==> src/rtl/risc_regfile_pkg.sv <==
// Shared types and constants for the multi-read-port register file.
// Optional write-first bypass is selected with the RISC_REGFILE_BYPASS_EN macro.
package risc_regfile_pkg;

  // Two-state controller: CLEAR sweeps every entry to zero, IDLE serves reads/writes.
  typedef enum logic {
    RF_IDLE  = 1'b0,
    RF_CLEAR = 1'b1
  } rf_state_t;

  // Upper bound on the number of read ports this file is built for.
  localparam int RF_MAX_NRD = 4;

  // Number of registers addressed by an addr_w-bit register index.
  function automatic int rf_depth(input int addr_w);
    return 1 << addr_w;
  endfunction

endpackage

==> src/rtl/risc_regfile_rdport.sv <==
// One registered read port of the register file.
// Selects the addressed entry, applies the R0-reads-zero mask and, when
// RISC_REGFILE_BYPASS_EN is defined, forwards a same-cycle write (write-first).
// Without the macro a same-cycle write is not seen until the next read (read-first).
module risc_regfile_rdport
  import risc_regfile_pkg::*;
#(
  parameter int DATA_W  = 8,
  parameter int ADDR_W  = 4,
  parameter int R0_ZERO = 0
) (
  input  logic              clk_i,
  input  logic              rst_i,
  input  logic              clear_i,
  input  logic [ADDR_W-1:0] rs_addr_i,
  input  logic [DATA_W-1:0] mem_i [rf_depth(ADDR_W)],
  input  logic              wr_en_i,
  input  logic [ADDR_W-1:0] wr_addr_i,
  input  logic [DATA_W-1:0] wr_data_i,
  output logic [DATA_W-1:0] rs_data_o
);

  logic [DATA_W-1:0] rs_data_q;
  logic [DATA_W-1:0] rs_data_d;
  logic              r0_hit;

  // Register 0 masking only exists when the hardwired-zero option is on.
  assign r0_hit = (R0_ZERO != 0) && (rs_addr_i == '0);

`ifndef RISC_REGFILE_BYPASS_EN
  // Write-port inputs only matter for forwarding; keep them visibly consumed.
  logic unused_wr;
  assign unused_wr = ^{wr_en_i, wr_addr_i, wr_data_i};
`endif

  // Next read value: array entry, optionally overridden by the incoming write, then R0 mask.
  always_comb begin
    rs_data_d = mem_i[rs_addr_i];
`ifdef RISC_REGFILE_BYPASS_EN
    if (wr_en_i && (wr_addr_i == rs_addr_i)) begin
      rs_data_d = wr_data_i;
    end
`endif
    if (r0_hit) begin
      rs_data_d = '0;
    end
  end

  // Output register: forced to zero during reset and while the clear sweep runs.
  always_ff @(posedge clk_i) begin
    if (rst_i || clear_i) begin
      rs_data_q <= '0;
    end else begin
      rs_data_q <= rs_data_d;
    end
  end

  assign rs_data_o = rs_data_q;

endmodule

==> src/rtl/risc_regfile_mp.sv <==
// Parametrised register file: NRD registered read ports, one write port,
// a hardware clear sweep after every reset and optional R0-hardwired-zero.
// Read data appears one cycle after the address. busy is high while the
// sweep runs and decode must stall. Same-cycle write/read forwarding is
// enabled by defining RISC_REGFILE_BYPASS_EN (default: read-first).
// dbg_state_o mirrors the controller state (1 = CLEAR, 0 = IDLE).
module risc_regfile_mp
  import risc_regfile_pkg::*;
#(
  parameter int DATA_W  = 8,
  parameter int ADDR_W  = 4,
  parameter int NRD     = 2,
  parameter int R0_ZERO = 0
) (
  input  logic                  clk,
  input  logic                  rst,
  input  logic [NRD*ADDR_W-1:0] rs_addr,
  output logic [NRD*DATA_W-1:0] rs_data,
  input  logic [ADDR_W-1:0]     rd_addr,
  input  logic                  rd_write,
  input  logic [DATA_W-1:0]     rd,
  output logic                  busy,
  output logic                  dbg_state_o
);

  localparam int                DEPTH    = rf_depth(ADDR_W);
  localparam logic [ADDR_W-1:0] LAST_PTR = {ADDR_W{1'b1}};

  if ((NRD < 1) || (NRD > RF_MAX_NRD)) begin : g_bad_nrd
    $error("risc_regfile_mp: NRD must be in 1..%0d", RF_MAX_NRD);
  end

  rf_state_t         state_q;
  logic [ADDR_W-1:0] clr_ptr_q;
  logic [ADDR_W-1:0] clr_ptr_d;
  logic              busy_q;
  logic              clearing;
  logic              wr_to_r0;
  logic              wr_en;
  logic [DATA_W-1:0] mem_q [DEPTH];

  assign clearing  = (state_q == RF_CLEAR);
  assign clr_ptr_d = clr_ptr_q + ADDR_W'(1);

  // Writes only land in IDLE; a write to R0 is discarded when R0 is hardwired.
  assign wr_to_r0 = (R0_ZERO != 0) && (rd_addr == '0);
  assign wr_en    = rd_write && (state_q == RF_IDLE) && !wr_to_r0;

  // Controller: reset restarts the sweep; the sweep ends by compare on the last index.
  always_ff @(posedge clk) begin
    if (rst) begin
      state_q   <= RF_CLEAR;
      clr_ptr_q <= '0;
      busy_q    <= 1'b1;
    end else begin
      case (state_q)
        RF_CLEAR: begin
          if (clr_ptr_q == LAST_PTR) begin
            state_q   <= RF_IDLE;
            clr_ptr_q <= '0;
            busy_q    <= 1'b0;
          end else begin
            clr_ptr_q <= clr_ptr_d;
          end
        end
        default: begin
          state_q <= RF_IDLE;
          busy_q  <= 1'b0;
        end
      endcase
    end
  end

  // Storage: the sweep zeroes one entry per cycle, otherwise the write port updates.
  always_ff @(posedge clk) begin
    if (!rst) begin
      if (clearing) begin
        mem_q[clr_ptr_q] <= '0;
      end else if (wr_en) begin
        mem_q[rd_addr] <= rd;
      end
    end
  end

  for (genvar g = 0; g < NRD; g++) begin : g_rd
    risc_regfile_rdport #(
      .DATA_W  (DATA_W),
      .ADDR_W  (ADDR_W),
      .R0_ZERO (R0_ZERO)
    ) u_rdport (
      .clk_i     (clk),
      .rst_i     (rst),
      .clear_i   (clearing),
      .rs_addr_i (rs_addr[g*ADDR_W +: ADDR_W]),
      .mem_i     (mem_q),
      .wr_en_i   (wr_en),
      .wr_addr_i (rd_addr),
      .wr_data_i (rd),
      .rs_data_o (rs_data[g*DATA_W +: DATA_W])
    );
  end

  assign busy        = busy_q;
  assign dbg_state_o = state_q;

endmodule

==> config.mk <==
export PLATFORM = asap7
export DESIGN_NAME = risc_regfile_mp
export DESIGN_NICKNAME = d
export VERILOG_FILES = /design/src/rtl/risc_regfile_pkg.sv /design/src/rtl/risc_regfile_rdport.sv /design/src/rtl/risc_regfile_mp.sv
export SDC_FILE = /design/constraint.sdc
export NUM_CORES = 1
export LEC_CHECK = 0
export BUFFER_PORTS_ARGS = -buffer_cell BUFx2_ASAP7_75t_R
export CAP_MARGIN = 20
export CORE_ASPECT_RATIO = 0.8
export CORE_UTILIZATION = 60
export CORNER = BC
export CTS_CLUSTER_DIAMETER = 15
export DETAILED_ROUTE_END_ITERATION = 8
export PLACE_DENSITY = 0.8
export SLEW_MARGIN = 20
export SYNTH_ARGS = -nofsm -noshare
export SYNTH_HDL_FRONTEND = slang
export SYNTH_SLANG_ARGS = --single-unit
export TNS_END_PERCENT = 5
==> constraint.sdc <==
# times in ps, capacitances in fF
create_clock -name clk -period 210 [get_ports clk]
set_clock_uncertainty 10 [all_clocks]
set_input_delay 21 -clock clk [delete_from_list [all_inputs] [get_ports clk]]
set_output_delay 21 -clock clk [all_outputs]
set_load 5 [all_outputs]
Word-level counts from Yosys, hierarchy flattened --
Index checks and enable logic that the tools add are counted. W data, S select, Z words.
Cells by class: $add $sub $neg 1, order comparisons 6, eq/ne operators 2, mux-type cells 18, reductions and logical operators 6, bitwise logic cells 8
Operators with widths (count):
- $mux W128 | 2
- $and A128 B128 Y128 | 1
- $bwmux W128 | 1
- $not A128 Y128 | 1
- $bmux W8 S4 | 2
- $demux W8 S4 | 2
- $mux W8 | 6
- $ge A5 B5 Y1 const B | 4
- $not A4 Y5 | 4
- $lt A5 B1 Y1 const B | 2
- $add A4 B1 Y4 const B | 1
- $eq A4 B4 Y1 const B | 1
- $mux W1 | 4
- $mux W4 | 1
- $logic_and A1 B1 Y1 | 3
- $ne A2 B1 Y1 const B | 1
- $not A1 Y1 | 2
- $reduce_and A2 Y1 | 1
- $reduce_bool A2 Y1 | 1
- $logic_or A1 B1 Y1 | 1
Word-level totals: bits in registers 150, logic and storage cells 62, output and inout bits 18

Logic depth before layout (Yosys ltp) --
Gate-level depths: netlist of the first run.
depth after elaboration 8, mapped depth 7

Cells and area by module --
Synthesis of the first run repeated with hierarchy kept, for this count alone.
Second synthesis, totals: cells, all modules 1028, area total of the unflattened synthesis 122.632 um^2
Modules (own cells, without submodules):
- risc_regfile_mp | cells each 508, area each 72.565 um^2, instances 1
- risc_regfile_rdport | cells each 260, area each 25.034 um^2, instances 2

Least setup slack after synthesis of the first run --
OpenSTA, ideal clock, no wires.
kind flip-flop to flip-flop, from reg state_q (netlist: dbg_state_o), to reg mem_q[30] in the netlist's numbering, stages on the path, launching flop included 8, arrival 162.1 ps, period minus slack after synthesis 183.3 ps, slack 26.7 ps, path buffers 3, library setup time 11.2 ps, path through DFFHQNx1 -> BUFx6f -> AND3x2 -> AND4x1 -> BUFx6f -> OA21x2 -> BUFx6f -> OAI22x1
On the way: cells in the longest elaborated chain, start to end 4
Ends and longest elaborated chain:
- from (decl) | RTL line risc_regfile_mp.sv:33 | rf_state_t state_q;
- from (signal assigned) | RTL line risc_regfile_mp.sv:52 | state_q <= RF_CLEAR;
- from (signal assigned) | RTL line risc_regfile_mp.sv:59 | state_q <= RF_IDLE;
- from (signal assigned) | RTL line risc_regfile_mp.sv:67 | state_q <= RF_IDLE;
- $not A1 Y1 | RTL line risc_regfile_mp.sv:47 | assign wr_en = rd_write && (state_q == RF_IDLE) && !wr_to_r0;
- $logic_and A1 B1 Y1 | RTL line risc_regfile_mp.sv:47
- $reduce_bool A2 Y1 (no line)
- $reduce_and A2 Y1 (no line)
- to (signal, indexed assignment) | RTL line risc_regfile_mp.sv:80 | mem_q[rd_addr] <= rd;
- to (decl) | RTL line risc_regfile_mp.sv:40 | logic [DATA_W-1:0] mem_q [DEPTH];
Parallel ways exist; a longest one is shown, timed or not. A chain may end at the register's enable or synchronous reset.

Worst setup path in the final report of the first run --
Same ends and word-level chain as after synthesis.

==> impl_metrics.toml, run 1 <==
[clock_tree]
htreeDepth = 4
cts_root_buf = "BUFx4"
cts_tree = "built"
insertion_delay_ps = 64
cts.sinks = 150
path_clk_slew_ps = 13
postCtsSetupRepairBufs = 0
cts_buffer_depth = 2
numCtsBuffers = 17

[synthesis]
ys_seq_area_frac = 0.375
ys_types = 31
synth.top_cell.area_share = 0.375
ys_seq_elements = 150
yosysWarningCount = 1
netlist_area_um2 = 117
synth_area_leaders = "DFFHQNx1 (37%), AO21x1 (11%), AO32x1 (11%), AND2x2 (11%), INVx1 (5.6%)"
syn_nets = 976
synth_cells = 953
synth_area_per_cell_um2 = 0.122
yosys.area.top_type = "DFFHQNx1"

[floorplanning]
die_area_um2 = 255
core_area_um2 = 189
row_count = 45
die_w_um = 17.6
ioPinCount = 41
start_util = 0.618
die_y_um = 14.5

[power_and_ir_drop]
vdd_ir_drop_max_mv = 11.2
p_leak_nw = 84.2
power_density_nw_per_um2 = 20300
finalPower_mw = 2.61

[job]
max_cap_violations = 0

[layout]
final_core_utilization = 0.680
syn2layout_area_growth_pct = 10.0
instances_no_fill = 1117
nNetsFinal = 1037
layout_common_cells = "AO21x1 (152), DFFHQNx1 (150), INVx1 (149)"
final_layout_size_suffix_gt1_frac = 0.317
mostFrequentLayoutCell = "AO21x1"
n_antenna_cell = 0

[sta]
drv_slew = 0
tns_ps = 0
rsz0062_at_grt = "no"
hold_viol = 0
clock.fmax_mhz = 4970
period_share = 0.958
worst_pin_slew_ps = 90.3
setup_viol = 0
period_needed_ps = 201
slew_headroom = 0.718

[drt]
ant_nets = 0
viasPerCell = 8.57
drtPass1Iterations = 4
wl_per_cell_um = 2.74
dr.first_iter.drc_count = 350
routed_wl_mm = 3.06
drc = 0
vias = 9573

[setup_path]
path_class = "flip-flop to flip-flop"
rr_worst_depth = 5
end_kind = "flip-flop"
path_max_fanout = 17
cp.required_ps = 259
start_kind = "flip-flop"
arrival_ps = 250

[placed_design]
port_buffers = 40
hpwlAfterDp_mm = 2.03
gp_congestion = 0.610
place_inst = 1040

[min_path]
hold_path_class = "input port to flip-flop"
hold_depth = 5

[status]
status = "complete, no violations"

[grt]
grt_pass1_wl_mm = 4.55
track_usage = 0.144
grt_max_degree = 52
grt_pass1_vias = 8124
overflow = 0
-- stage by stage --
stage	instance area (µm²)	hold slack (ps)	setup slack [ps]
global placement	119	27.3	13.5
floorplan	117	13.0	26.7
finish	128	3.43	8.74
global route	128	1.70	2.67
CTS	128	0.523	0.865
detailed placement	119	27.6	10.5
-- state kept, by name, summed over array words and instances (netlist names) --
register	flops
g_rd.u_rdport.rs_data_o	16
mem_q	128
dbg_state_o	1
busy	1
clr_ptr_q	4
-- layout make-up --
class | instances | area (µm²)
Inverter | 152 | 6.74
Clock buffer | 21 | 4.75
Clock inverter | 11 | 1.43
Timing Repair Buffer | 122 | 9.80
Sequential cell | 150 | 43.7
Tap cell | 90 | 2.62
Multi-Input combinational cell | 571 | 59.4
Fill cell | 982 | 60.5
-- Yosys cell counts, drive strengths merged --
| master | count |
|---|---|
| NOR2 | 9 |
| OA21 | 2 |
| AND2 | 144 |
| NAND2 | 15 |
| AO22 | 31 |
| AO221 | 16 |
| AND4 | 16 |
| AND5 | 3 |
| OAI22 | 22 |
| OR2 | 2 |
| DFFHQN | 150 |
| OR5 | 2 |
| AO32 | 109 |
| AO222 | 16 |
| AO21 | 152 |
| OR4 | 2 |
| BUF | 80 |
| XOR2 | 1 |
| AND3 | 11 |
| OR3 | 3 |
| OAI21 | 15 |
| INV | 152 |
-- routing by layer --
metal	wire, µm	GRT usage	vias up	part of all wire
M1	-	-	3539	-
M2	1060	0.359	4969	0.35
M3	1390	0.269	971	0.45
M4	543	0.0548	92	0.18
M5	64	0.0257	2	0.021
M6	3	0	0	0.00098
M7	0	0	-	0
-- kinds of logic (layout without fill, tap and decap cells) --
logic type / after synthesis / after routing / share of synthesized area
compound gates: 363 / 363 / 0.346
xor+xnor: 1 / 1 / 0.00137
flops: 150 / 150 / 0.375
buf+inv: 232 / 306 / 0.117
simple gates: 207 / 207 / 0.161
-- worst paths after layout --
check        slack (ps)   startpoint                            end
max reg2reg           9  dbg_state_o                      mem_q[30]
max                   9  dbg_state_o                      mem_q[30]
min                   3   rs_addr[2]  g_rd[0].u_rdport.rs_data_o[5]
min reg2reg          28    mem_q[25]                      mem_q[25]
-- report_power, final --
part	internal [mW]	switching, mW
sequential	1.09	0.00937
clock	0.690	0.505
combinational	0.156	0.162
-- worst max-delay path, cell delays in order (launching register included) --
cell and delay [ps]:
DFFHQNx1 47, AND3x2 45, AND4x1 30, OA21x2 33
OAI22x1 13, BUFx2 15
-- repair_timing --
item                                   in CTS  in global routing
gates resized for setup                     3                  2
endpoints found under the hold margin     150                  0
setup endpoints to repair                   1                  1
gates cloned                                0                  0
hold buffers                               45                  0
(Power assumes the default switching activity.)
==> run 2: changes to the inputs <==
Settings changed: ABC_AREA set to 0, CORE_UTILIZATION 60 to 40, PLACE_DENSITY 0.8 to 0.58.
==> run 2 against run 1 <==
Clock-buffer cell count down 2; sequential power about the same; core utilization down 23 points; clock power down 3%; register-to-register slack better by 13 ps; die area up 43%; critical path depth down 2; combinational power up 4%; worst hold slack better by 0.40 ps; first-iteration DRC count down 15%; wire length up 9.5%; fmax up 1.5%.
==> impl_metrics.toml, run 2 (synthesis gave the netlist of run 1 again) <==
[floorplanning]
row_count = 56
start_util = 0.405
ioPinCount = 41
die_y_um = 17.3
core_area_um2 = 288
die_w_um = 21.1
die_area_um2 = 365

[clock_tree]
cts.sinks = 150
cts_buffer_depth = 2
cts_tree = "built"
numCtsBuffers = 17
cts_root_buf = "BUFx4"
insertion_delay_ps = 65
htreeDepth = 4
path_clk_slew_ps = 15

[power_and_ir_drop]
vdd_ir_drop_max_mv = 5.96
power_density_nw_per_um2 = 19900
p_leak_nw = 84.4

[layout]
final_cell_area_um2 = 130
regMostFlops = "mem_q"
nNetsFinal = 1042
final_layout_size_suffix_gt1_frac = 0.320
syn2layout_area_growth_pct = 11.4
largest_register_ffs = 128
fillers = 1463
layout_common_cells = "AO21x1 (152), INVx1 (150), DFFHQNx1 (150)"
n_antenna_cell = 0
mostFrequentLayoutCell = "AO21x1"

[setup_path]
crit_chain = "INVx1 > BUFx6f > BUFx2"
ff2ff_setup_slack_ps = 22
rr_worst_depth = 6
worstSetupStartpoint = "dbg_state_o"
end_kind = "output port"
critPathTopFamily = "buffers and inverters"
path_max_fanout = 19
cp_slowest_cell = "DFFHQNx1"
start_kind = "flip-flop"
cp_num_buf_inv = 3
r2r-end = "mem_q[35]"
cp.required_ps = 179
arrival_ps = 167
regToRegStartpoint = "dbg_state_o"
path_class = "flip-flop to output port"
cp_slowest_stage_delay_ps = 41

[sta]
hold_viol = 0
slew_headroom = 0.721
whs_ps = 3.83
worst_pin_slew_ps = 89.3
setup_viol = 0
drv_slew = 0
period_share = 0.945
rsz0062_at_grt = "no"
period_needed_ps = 198
clock.fmax_mhz = 5040
tns_ps = 0

[min_path]
hold_depth = 5
hold_path_class = "input port to flip-flop"
hold_path_end = "busy"
min_from = "rst"

[placed_design]
port_buffers = 40
dpl-instance-area_um2 = 120
hpwlAfterDp_mm = 2.25
gp_congestion = 0.586

[drt]
viasPerCell = 8.25
ant_nets = 0
dr.first_iter.drc_count = 298
vias = 9440
drtPass1Iterations = 4
wl_per_cell_um = 2.93
routed_wl_mm = 3.36
drc = 0

[grt]
track_usage = 0.109
grt_pass1_vias = 7875
overflow = 0
grt_pass1_wl_mm = 4.84
grt_max_degree = 54

[job]
max_cap_violations = 0

[status]
status = "complete, no violations"
run 2: per-stage QoR:
stage / util / worst slack (ps) / cells / power (mW)
after floorplan: - / 26.7 / 953 / 1.38
after global placement: 0.418 / 14.8 / 1069 / 1.44
after detailed placement: 0.418 / 13.0 / 1069 / 1.44
after CTS: 0.451 / 3.73 / 1142 / 2.59
after global routing: 0.451 / 2.66 / 1144 / 2.64
final: 0.451 / 11.7 / 1144 / 2.59
run 2: tightest hold or removal path: cells and delay by family:
kind | cells | cell delay [ps]
AO/OA/AOI/OAI | 1 | 14
buffers and inverters | 4 | 54
run 2: per-layer routing:
layer  global-route usage  wire length (µm)  vias up
M1                      -                 -     3549
M7                      0                 0        -
M5                 0.0158                37        2
M4                 0.0369               446       50
M2                  0.289              1430     5145
M3                  0.193              1440      694
M6                      0                 0        0
run 2: how the worst max path moves through the flow:
stage                   to  slack [ps]  cells after the start
2_1_floorplan    mem_q[30]          27                      7
3_3_place_gp     mem_q[35]          15                      6
3_5_place_dp     mem_q[32]          13                      6
4_1_cts        dbg_state_o           4                      3
5_1_grt        dbg_state_o           3                      3
6_report       dbg_state_o          12                      3
run 2: cell type report:
class,instances,area [µm²],share of cell area
inverters,152,6.72,0.0517
flip-flops and latches,150,43.7,0.336
repair buffers,127,10.4,0.0803
clock inverters,13,2.27,0.0175
well taps,112,3.27,0.0251
multi-input cells,571,59.4,0.457
clock buffers,19,4.24,0.0326
run 2: power by group:
| part | internal, mW | leakage, nW | switching [mW] |
|---|---|---|---|
| sequential | 1.09 | 24.3 | 0.00905 |
| combinational | 0.159 | 54.8 | 0.171 |
| clock | 0.631 | 5.36 | 0.533 |
| total | 1.88 | 84.4 | 0.713 |
run 2: what timing repair did:
item,in CTS,in global routing
endpoints found under the hold margin,150,2
hold buffers,41,1
setup buffers,0,1
setup endpoints to repair,0,1
gates resized for setup,0,0
==> run 3: changes to the inputs <==
Settings changed: CAP_MARGIN 20 to not set, SYNTH_HIERARCHICAL set to 1, SYNTH_MINIMUM_KEEP_SIZE set to 0.
==> run 3 against run 2 <==
Critical path depth increased by 3; fmax increased by 0.92%; critical endpoint is now mem_q[36]; die area increased by 4.5%; clock power increased by 3%; combinational power decreased by 3%.
==> impl_metrics.toml, run 3 <==
[grt]
overflow = 0
grt_max_degree = 29
grt_pass1_wl_mm = 4.72
track_usage = 0.106
grt_pass1_vias = 7635

[sta]
tns_ps = 0
setup_ws_ps = 13.5
drv_slew = 0
clock.fmax_mhz = 5090
rsz0062_at_grt = "no"
hold_viol = 0
whs_ps = 3.40
period_needed_ps = 197
period_share = 0.936
setup_viol = 0
slew_headroom = 0.766
worst_pin_slew_ps = 74.9

[drt]
dr_wl_m3_mm = 1.35
viasPerCell = 7.76
drtPass1Iterations = 4
drc = 0
wl_per_cell_um = 2.75
wirelength_m2_mm = 1.54
ant_nets = 0
dr.first_iter.drc_count = 165
routed_wl_mm = 3.33
vias = 9407
route.m4.wl_um = 410

[clock_tree]
cts_root_buf = "BUFx4"
numCtsBuffers = 17
cts_tree = "built"
path_clk_slew_ps = 13
cts_buffer_depth = 2
htreeDepth = 4
cts.sinks = 150
insertion_delay_ps = 64

[setup_path]
cp.required_ps = 259
start_kind = "flip-flop"
arrival_ps = 245
end_kind = "flip-flop"
path_class = "flip-flop to flip-flop"
path_max_fanout = 9

[placed_design]
dpl-instance-area_um2 = 124
hpwlAfterDp_mm = 2.29
port_buffers = 40
dp_slack_ps = 18.6
gp_congestion = 0.605

[power_and_ir_drop]
power_density_nw_per_um2 = 20000
power.internal_mw = 2.00
p_seq_frac = 0.427
pwr-share-clk = 0.453
switching_share = 0.247
p_switching_mw = 0.656
vdd_ir_drop_max_mv = 7.78
p_leak_nw = 86.7
combPwrFrac = 0.121

[floorplanning]
die_y_um = 17.7
row_count = 57
core_area_um2 = 300
start_util = 0.409
die_w_um = 21.6
die_area_um2 = 381
ioPinCount = 41

[layout]
largest_register_ffs = 128
nNetsFinal = 1109
final_cell_area_um2 = 133
mostFrequentLayoutCell = "INVx1"
syn2layout_area_growth_pct = 8.16
layout_common_cells = "INVx1 (285), DFFHQNx1 (149), NAND2x1 (137)"
n_antenna_cell = 0
final_core_utilization = 0.442
regMostFlops = "mem_q"
final_layout_size_suffix_gt1_frac = 0.286
fillers = 1537

[synthesis]
netlist_area_um2 = 123
synth_area_per_cell_um2 = 0.119
syn_nets = 1050
synth_cells = 1027
yosysWarningCount = 34

[job]
max_cap_violations = 0

[min_path]
hold_path_class = "input port to flip-flop"

[status]
status = "complete, no violations"
-- run 3: final cells by class --
cell class	instances	area (µm²)	area share
multi-input combinational	531	58.8	0.444
sequential	150	43.8	0.330
inverter	288	12.7	0.0956
timing repair buffer	98	7.81	0.0589
clock buffer	26	5.44	0.0410
tap	114	3.32	0.0251
clock inverter	6	0.744	0.00561
-- run 3: worst max-delay path, cell delays in order (launching register included) --
cell and delay (ps):
DFFHQNx2 42, BUFx3 19, AND4x1 27, AND4x2 38, NOR2x2 17, AO22x1 23
BUFx2 14
-- run 3: repair_timing --
item / CTS / global route
endpoints found under the setup margin: 1 / 1
gates resized for setup: 1 / 1
hold endpoints to repair: 148 / 0
setup buffers: 1 / 0
hold buffers: 38 / 0
-- run 3: routing by layer --
metal  vias up  part of all wire  GRT usage
M6           0                 0          0
M2        5202              0.46      0.295
M4          39              0.12     0.0331
M5           0            0.0093     0.0151
M7           -                 0          0
M1        3542                 -          -
M3         624              0.41      0.178
-- run 3: stage by stage --
stage / power, mW / std cells
final: 2.65 / 1213
after global routing: 2.70 / 1213
after CTS: 2.66 / 1213
after detailed placement: 1.47 / 1142
after global placement: 1.47 / 1142
after floorplan: 1.44 / 1027
-- run 3: final timing paths --
path                from   endpoint  slack, ps  cells after the start
min reg2reg         busy       busy         36                      2
max          dbg_state_o  mem_q[36]         13                      6
max reg2reg  dbg_state_o  mem_q[36]         13                      6
min             rd_write  mem_q[38]          3                      4
-- run 3: power by group through the flow --
stage          logic, mW  registers (mW)  clock network (mW)
2_1_floorplan      0.272            1.16                   0
3_3_place_gp       0.301            1.17                   0
3_5_place_dp       0.302            1.17                   0
4_1_cts            0.319            1.13                1.21
5_1_grt            0.332            1.13                1.24
6_report           0.321            1.13                1.20
